$ cat config.mk
export PLATFORM = ihp-sg13g2
export DESIGN_NAME = digital_lock_ctrl
export DESIGN_NICKNAME = d
export VERILOG_FILES = /design/src/rtl/digital_lock_pkg.sv /design/src/rtl/lock_entry_reg.sv /design/src/rtl/digital_lock_ctrl.sv
export SDC_FILE = /design/constraint.sdc
export NUM_CORES = 1
export LEC_CHECK = 0
export BUFFER_PORTS_ARGS = -buffer_cell sg13g2_buf_2
export CORE_MARGIN = 20
export CORE_UTILIZATION = 59
export DETAILED_ROUTE_END_ITERATION = 8
export MAX_ROUTING_LAYER = Metal4
export PLACE_DENSITY = 0.88
export SYNTH_ARGS = -nofsm -noshare
export SYNTH_HDL_FRONTEND = slang
export SYNTH_SLANG_ARGS = --single-unit
$ cat constraint.sdc
create_clock -name i_clk -period 1.41 [get_ports i_clk]
set_input_delay 0.0705 -clock i_clk [delete_from_list [all_inputs] [get_ports i_clk]]
set_output_delay 0.0705 -clock i_clk [all_outputs]
set_load 0.005 [all_outputs]
$ cat src/rtl/digital_lock_pkg.sv
// Shared encodings for the digital lock controller: state codes, state width
// and the largest legal BCD digit.
package digital_lock_pkg;

    localparam int STATE_W = 3;

    localparam logic [STATE_W-1:0] S_LOCKED    = 3'd0;
    localparam logic [STATE_W-1:0] S_OPEN      = 3'd1;
    localparam logic [STATE_W-1:0] S_NEW_PW    = 3'd2;
    localparam logic [STATE_W-1:0] S_VERIFY_PW = 3'd3;
    localparam logic [STATE_W-1:0] S_LOCKOUT   = 3'd4;

    localparam logic [3:0] BCD_MAX = 4'd9;

    typedef enum logic [STATE_W-1:0] {
        ST_LOCKED    = S_LOCKED,
        ST_OPEN      = S_OPEN,
        ST_NEW_PW    = S_NEW_PW,
        ST_VERIFY_PW = S_VERIFY_PW,
        ST_LOCKOUT   = S_LOCKOUT
    } lock_state_e;

endpackage

$ cat src/rtl/lock_entry_reg.sv
// Digit entry shift register: newest BCD digit lands in nibble 0, non-BCD
// digits and digits beyond NUM_DIGITS are dropped.
module lock_entry_reg
    import digital_lock_pkg::*;
#(
    parameter int NUM_DIGITS = 3,
    localparam int CNT_W = $clog2(NUM_DIGITS + 1)
) (
    input  logic                    clk,
    input  logic                    reset,
    input  logic                    clear,
    input  logic                    digit_en,
    input  logic [3:0]              digit,
    output logic [4*NUM_DIGITS-1:0] entry,
    output logic [CNT_W-1:0]        count,
    output logic                    full
);

    logic [NUM_DIGITS-1:0][3:0] nib;
    logic                       accept;

    assign full   = (count == CNT_W'(NUM_DIGITS));
    assign accept = digit_en && (digit <= BCD_MAX) && !full;
    assign entry  = nib;

    always_ff @(posedge clk) begin
        if (reset || clear) begin
            nib   <= '0;
            count <= '0;
        end else if (accept) begin
            nib[0] <= digit;
            for (int i = 1; i < NUM_DIGITS; i++)
                nib[i] <= nib[i-1];
            count <= count + CNT_W'(1);
        end
    end

endmodule

$ cat src/rtl/digital_lock_ctrl.sv
// Digital lock FSM: code check with trial budget, timed lockout, optional
// auto-relock from OPEN and two-step in-field code change.
module digital_lock_ctrl
    import digital_lock_pkg::*;
#(
    parameter int                    NUM_DIGITS     = 3,
    parameter logic [4*NUM_DIGITS-1:0] DEFAULT_PW   = 12'h123,
    parameter int                    MAX_TRIALS     = 3,
    parameter int                    LOCKOUT_CYCLES = 250_000_000,
    parameter int                    OPEN_TIMEOUT   = 0,
    localparam int CNT_W = $clog2(NUM_DIGITS + 1)
) (
    input  logic                    i_clk,
    input  logic                    i_reset,
    input  logic [3:0]              i_digit,
    input  logic                    i_digit_valid,
    input  logic                    i_confirm,
    input  logic                    i_change,
    input  logic                    i_clear,
    output logic [4*NUM_DIGITS-1:0] o_entry,
    output logic [CNT_W-1:0]        o_digit_count,
    output logic [STATE_W-1:0]      o_state,
    output logic [3:0]              o_trials_left,
    output logic                    o_correct,
    output logic                    o_incorrect,
    output logic                    o_mismatch,
    output logic                    o_locked_out
);

    localparam int CODE_W = 4 * NUM_DIGITS;
    localparam int LOCK_W = (LOCKOUT_CYCLES > 1) ? $clog2(LOCKOUT_CYCLES) : 1;
    localparam int OPEN_W = (OPEN_TIMEOUT > 1) ? $clog2(OPEN_TIMEOUT) : 1;
    localparam logic [LOCK_W-1:0] LOCK_LAST   = LOCK_W'(LOCKOUT_CYCLES - 1);
    localparam logic [OPEN_W-1:0] OPEN_LAST   = OPEN_W'((OPEN_TIMEOUT > 0) ? OPEN_TIMEOUT - 1 : 0);
    localparam logic [3:0]        TRIALS_INIT = 4'(MAX_TRIALS);

    lock_state_e        state, next_state;
    logic [CODE_W-1:0]  code_q, code_d;
    logic [CODE_W-1:0]  pend_q, pend_d;
    logic [3:0]         trials_q, trials_d, trials_dec;
    logic [LOCK_W-1:0]  lock_cnt;
    logic [OPEN_W-1:0]  open_cnt;
    logic [CODE_W-1:0]  entry;
    logic [CNT_W-1:0]   count;
    logic               full;
    logic               entry_clr, digit_en;
    logic               incorrect_d, mismatch_d;
    logic               timeout_hit;

    lock_entry_reg #(.NUM_DIGITS(NUM_DIGITS)) u_entry (
        .clk      (i_clk),
        .reset    (i_reset),
        .clear    (entry_clr),
        .digit_en (digit_en),
        .digit    (i_digit),
        .entry    (entry),
        .count    (count),
        .full     (full)
    );

    assign trials_dec  = (trials_q == 4'd0) ? 4'd0 : trials_q - 4'd1;
    assign timeout_hit = (OPEN_TIMEOUT > 0) && (open_cnt == OPEN_LAST);

    // Confirm beats clear beats digit; the loser of a same-cycle pair is dropped.
    always_comb begin
        next_state  = state;
        code_d      = code_q;
        pend_d      = pend_q;
        trials_d    = trials_q;
        entry_clr   = 1'b0;
        digit_en    = 1'b0;
        incorrect_d = 1'b0;
        mismatch_d  = 1'b0;
        case (state)
            ST_LOCKED, ST_NEW_PW, ST_VERIFY_PW: begin
                if (i_confirm) begin
                    if (full) begin
                        entry_clr = 1'b1;
                        if (state == ST_LOCKED) begin
                            if (entry == code_q) begin
                                next_state = ST_OPEN;
                                trials_d   = TRIALS_INIT;
                            end else begin
                                incorrect_d = 1'b1;
                                trials_d    = trials_dec;
                                if (trials_dec == 4'd0)
                                    next_state = ST_LOCKOUT;
                            end
                        end else if (state == ST_NEW_PW) begin
                            pend_d     = entry;
                            next_state = ST_VERIFY_PW;
                        end else begin
                            next_state = ST_OPEN;
                            if (entry == pend_q) begin
                                code_d = pend_q;
                            end else begin
                                mismatch_d = 1'b1;
                                pend_d     = '0;
                            end
                        end
                    end
                end else if (i_clear) begin
                    entry_clr = 1'b1;
                end else begin
                    digit_en = i_digit_valid;
                end
            end
            ST_OPEN: begin
                if (i_confirm) begin
                    next_state = ST_LOCKED;
                end else if (i_change) begin
                    next_state = ST_NEW_PW;
                    entry_clr  = 1'b1;
                end else if (timeout_hit) begin
                    next_state = ST_LOCKED;
                end
            end
            ST_LOCKOUT: begin
                if (lock_cnt == LOCK_LAST) begin
                    next_state = ST_LOCKED;
                    trials_d   = TRIALS_INIT;
                end
            end
            default: begin
                next_state = ST_LOCKED;
                entry_clr  = 1'b1;
            end
        endcase
    end

    always_ff @(posedge i_clk) begin
        if (i_reset) begin
            state        <= ST_LOCKED;
            code_q       <= DEFAULT_PW;
            pend_q       <= '0;
            trials_q     <= TRIALS_INIT;
            lock_cnt     <= '0;
            open_cnt     <= '0;
            o_incorrect  <= 1'b0;
            o_mismatch   <= 1'b0;
            o_correct    <= 1'b0;
            o_locked_out <= 1'b0;
        end else begin
            state        <= next_state;
            code_q       <= code_d;
            pend_q       <= pend_d;
            trials_q     <= trials_d;
            o_incorrect  <= incorrect_d;
            o_mismatch   <= mismatch_d;
            o_correct    <= (next_state == ST_OPEN);
            o_locked_out <= (next_state == ST_LOCKOUT);
            // Both counters restart from zero whenever their state is left.
            lock_cnt <= (state == ST_LOCKOUT && next_state == ST_LOCKOUT)
                        ? lock_cnt + LOCK_W'(1) : '0;
            open_cnt <= ((OPEN_TIMEOUT > 0) && state == ST_OPEN && next_state == ST_OPEN)
                        ? open_cnt + OPEN_W'(1) : '0;
        end
    end

    assign o_state       = state;
    assign o_entry       = entry;
    assign o_digit_count = count;
    assign o_trials_left = trials_q;

endmodule

==> results.md <==
* Status: finished with violations
* Failing checks: max-fanout violations
* DRT antenna net count at 0
* Post-place setup slack at -7.31 ps
* Total core area at ~0.012 mm^2
* Buf+Inv Stages, Crit Path at 2
* Leading area contributor after synthesis: dfrbpq_1
* Max-fanout violation count at 1
* Critical R2R Launch: lock_cnt[1]$_SDFF_PP0_
* Number of distinct library cells after synthesis at 33
* WP data arrival at 1530 ps
* Initial antenna violation count at 0
* Fin. Hold Viols at 0
* Number of global-route vias before repair at about 3.3k
* Worst-path clk slew at 30 ps
* Top-area cell type share of the netlist area at between 40 and 50%
* Critical path required time at 1620 ps
* Leakage at about 270 nW
* Pwr Total at roughly 4.4 mW
* Tcrit/Tclk final at between 90% and 100%
* Row count at 29
* Layout area overhead at 17.7%
* Via Count at 3,296
* First-pass GRT wire length at between 20,000 and 25,000 um
* Element type at the critical path end: flip-flop
* I/O Pins at 35
* Setup crit start: lock_cnt[1]$_SDFF_PP0_
* Initial drt markers at 296
* Crit path time final at ~1300 ps
* Initial Util at approximately three fifths
* Routed WL at about 13,000 um
* Share of layout cells above drive strength 1 at 12.7%
* Critical Path Fanout Max at 8
* CP top delay family: simple AND/OR/NAND/NOR gates
* R2r endpoint: lock_cnt[20]$_SDFF_PP0_
* Diode count at 0
* Max-cap viol count at 0
* Yosys warning total at 1
* Total Nets Final at about 590
* Startpoint type of the worst setup path: flip-flop
* CTS tree: built
* Max IR drop VDD at 3.20 mV
* Post-synth top flop: dfrbpq_1
* Slew Viols, Final at 0
* Slew @ Worst Pin at 282 ps
* Chip width at roughly 150 um
* DRC Markers at 0
* Layout fillers at 539
* Detailed-route vias per instance at about 5.7
* Critical Setup Path Class: flip-flop to flip-flop
* Power Dens Cells at slightly below 500 mW/mm^2
* Skew-Pair Late Insertion Delay at about 330 ps
* CP Cell Sequence: nand4_1 -> buf_2 -> nor2_2 -> and4_2 -> or2_2 -> buf_1 -> nor2_1
* Grt ovf at 0
* Sequential fraction of the synthesis area at roughly half
* Final setup fails at 0
* Hold Crit Depth at 3
* TAP cells at 0
* Largest net degree at the start of global routing at 17
* Setup TNS Final at 0 ps
* Routed length per instance at 22.8 um
* Setup Skew at 5.76 ps
* PortBufs at 34
* Mapped Avg Cell Area at about 18 um^2
* Worst hold slack at about 33 ps
* CP endpoint: lock_cnt[20]$_SDFF_PP0_
* Hold crit path type: input pin to flip-flop
* CP max-delay cell: and4_2
* Worst R2R Path Depth at 7
* Die footprint at between 0.02 and 0.025 mm^2
* Count leader, synth: dfrbpq_1
* Die Ht at 154 um
* Footprint of the multi-input gates at 0.00355 mm^2
* Root Buffer: buf_4
* Max stage delay on crit path at 240 ps
* DRT Pass-1 Iters at 4
* Mapped Cells at approximately 430
* RSZ-0062 raised after global routing: false
* Core Util, Final at between 70% and 80%
* DP Wirelength at between 10,000 and 15,000 um
* CTS Sinks at 76
* Highest Clock Rate at 0.760 GHz
* Max clock buf depth at 2
* Max-slew headroom at between 80% and 90%
* Worst setup margin at approximately 93 ps
* Global placer's final weighted congestion at 0.633
* Synth Register Bits at between 70 and 80
* Sequential standard cell area at approximately 0.0037 mm^2
* H-tree Lvls at 4
* Synth Cell Area at a little under 0.008 mm^2
* Worst path depth at 7
* Reg2reg setup slack at roughly 93 ps
* Top post-synthesis cells by area: dfrbpq_1 48%, mux2_1 8.7%, xor2_1 5.7%
* GRT Overall Usage at 10.8%
* Most frequent cells after synthesis: 76 x dfrbpq_1, 41 x nor2_1, 37 x mux2_1, 30 x xor2_1, 28 x and2_1
* Num CTS Buffers at 17
## layout by cell type (no fill, tap or decap), types with 17 or more instances in the layout
cell type,instances
dfrbpq_1,76
tiehi,76
nor2_1,41
buf_2,39
mux2_1,37
buf_1,34
xor2_1,30
and2_1,28
nor2b_1,24
inv_1,23
xnor2_1,20
nand2_1,17
## what timing repair did
item	4_1_cts	5_1_grt
gates resized for setup	0	4
hold endpoints to repair	3	3
hold buffers	3	3
endpoints found under the setup margin	10	25
pin swaps	1	1
setup buffers	1	2
cloned	0	0
## area by class of cell
class                           instances  share of cell area (%)
Clock buffer                           17                    4.33
Timing Repair Buffer                   80                    7.88
Sequential cell                        76                    41.1
Inverter                               19                    1.14
Clock inverter                          4                   0.241
Tie cell                               76                    6.09
Multi-Input combinational cell        309                    39.2
## registers in the layout (all words and copies together) (netlist names)
signal and count:
lock_cnt 28, code_q 12, pend_q 12, u_entry.entry 12, o_trials_left 4, o_state 2
u_entry.count 2, o_correct 1, o_incorrect 1, o_locked_out 1, o_mismatch 1
## cells by family (layout without fill, tap and decap cells)
logic type | after synthesis | in the layout | synth area share [%]
xor+xnor | 50 | 50 | 9.44
compound gates | 20 | 20 | 2.50
other cells | 1 | 76 | 0.0944
simple gates | 202 | 202 | 25.4
buf+inv | 45 | 120 | 5.47
mux | 37 | 37 | 8.73
flops | 76 | 76 | 48.4
## metal layers
metal | share of wire, % | global-route usage, % | vias to the layer above | wire length (um)
Metal1 | - | - | 1732 | -
Metal2 | 58 | 21.3 | 1482 | 7660
Metal3 | 40 | 11.1 | 82 | 5250
Metal4 | 2.4 | 0.0194 | 0 | 323
Metal5 | 0 | - | - | 0
## power breakdown
| group | total, mW | switching, mW | internal [mW] |
|---|---|---|---|
| registers | 2.90 | 0.00202 | 2.89 |
| logic | 0.0983 | 0.0608 | 0.0374 |
| clock network | 1.42 | 0.562 | 0.863 |
| total | 4.42 | 0.624 | 3.79 |
## stage by stage
stage,cells,area [um^2]
global placement,551,8500
floorplan,506,8240
finish,581,9050
global route,581,9050
detailed placement,551,8500
CTS,576,8970
## worst min-delay path, delay by kind of cell
kind / cells / cell delay (ps)
buf+inv: 1 / 80
simple gates: 2 / 170
## worst min path at each step
stage                                              from                             to  slack, ps
after CTS                                    i_digit[1]  u_entry.entry[1]$_SDFFE_PP0P_        0.9
final                                         i_confirm         o_incorrect$_SDFF_PP0_         30
after floorplan                               i_confirm         o_incorrect$_SDFF_PP0_        210
after global routing                          i_confirm         o_incorrect$_SDFF_PP0_         20
after global placement    o_trials_left[3]$_SDFFE_PP0P_  o_trials_left[3]$_SDFFE_PP0P_        290
after detailed placement           o_correct$_SDFF_PP0_                      o_correct        300
Note: power is estimated with default switching activity, not from simulation.
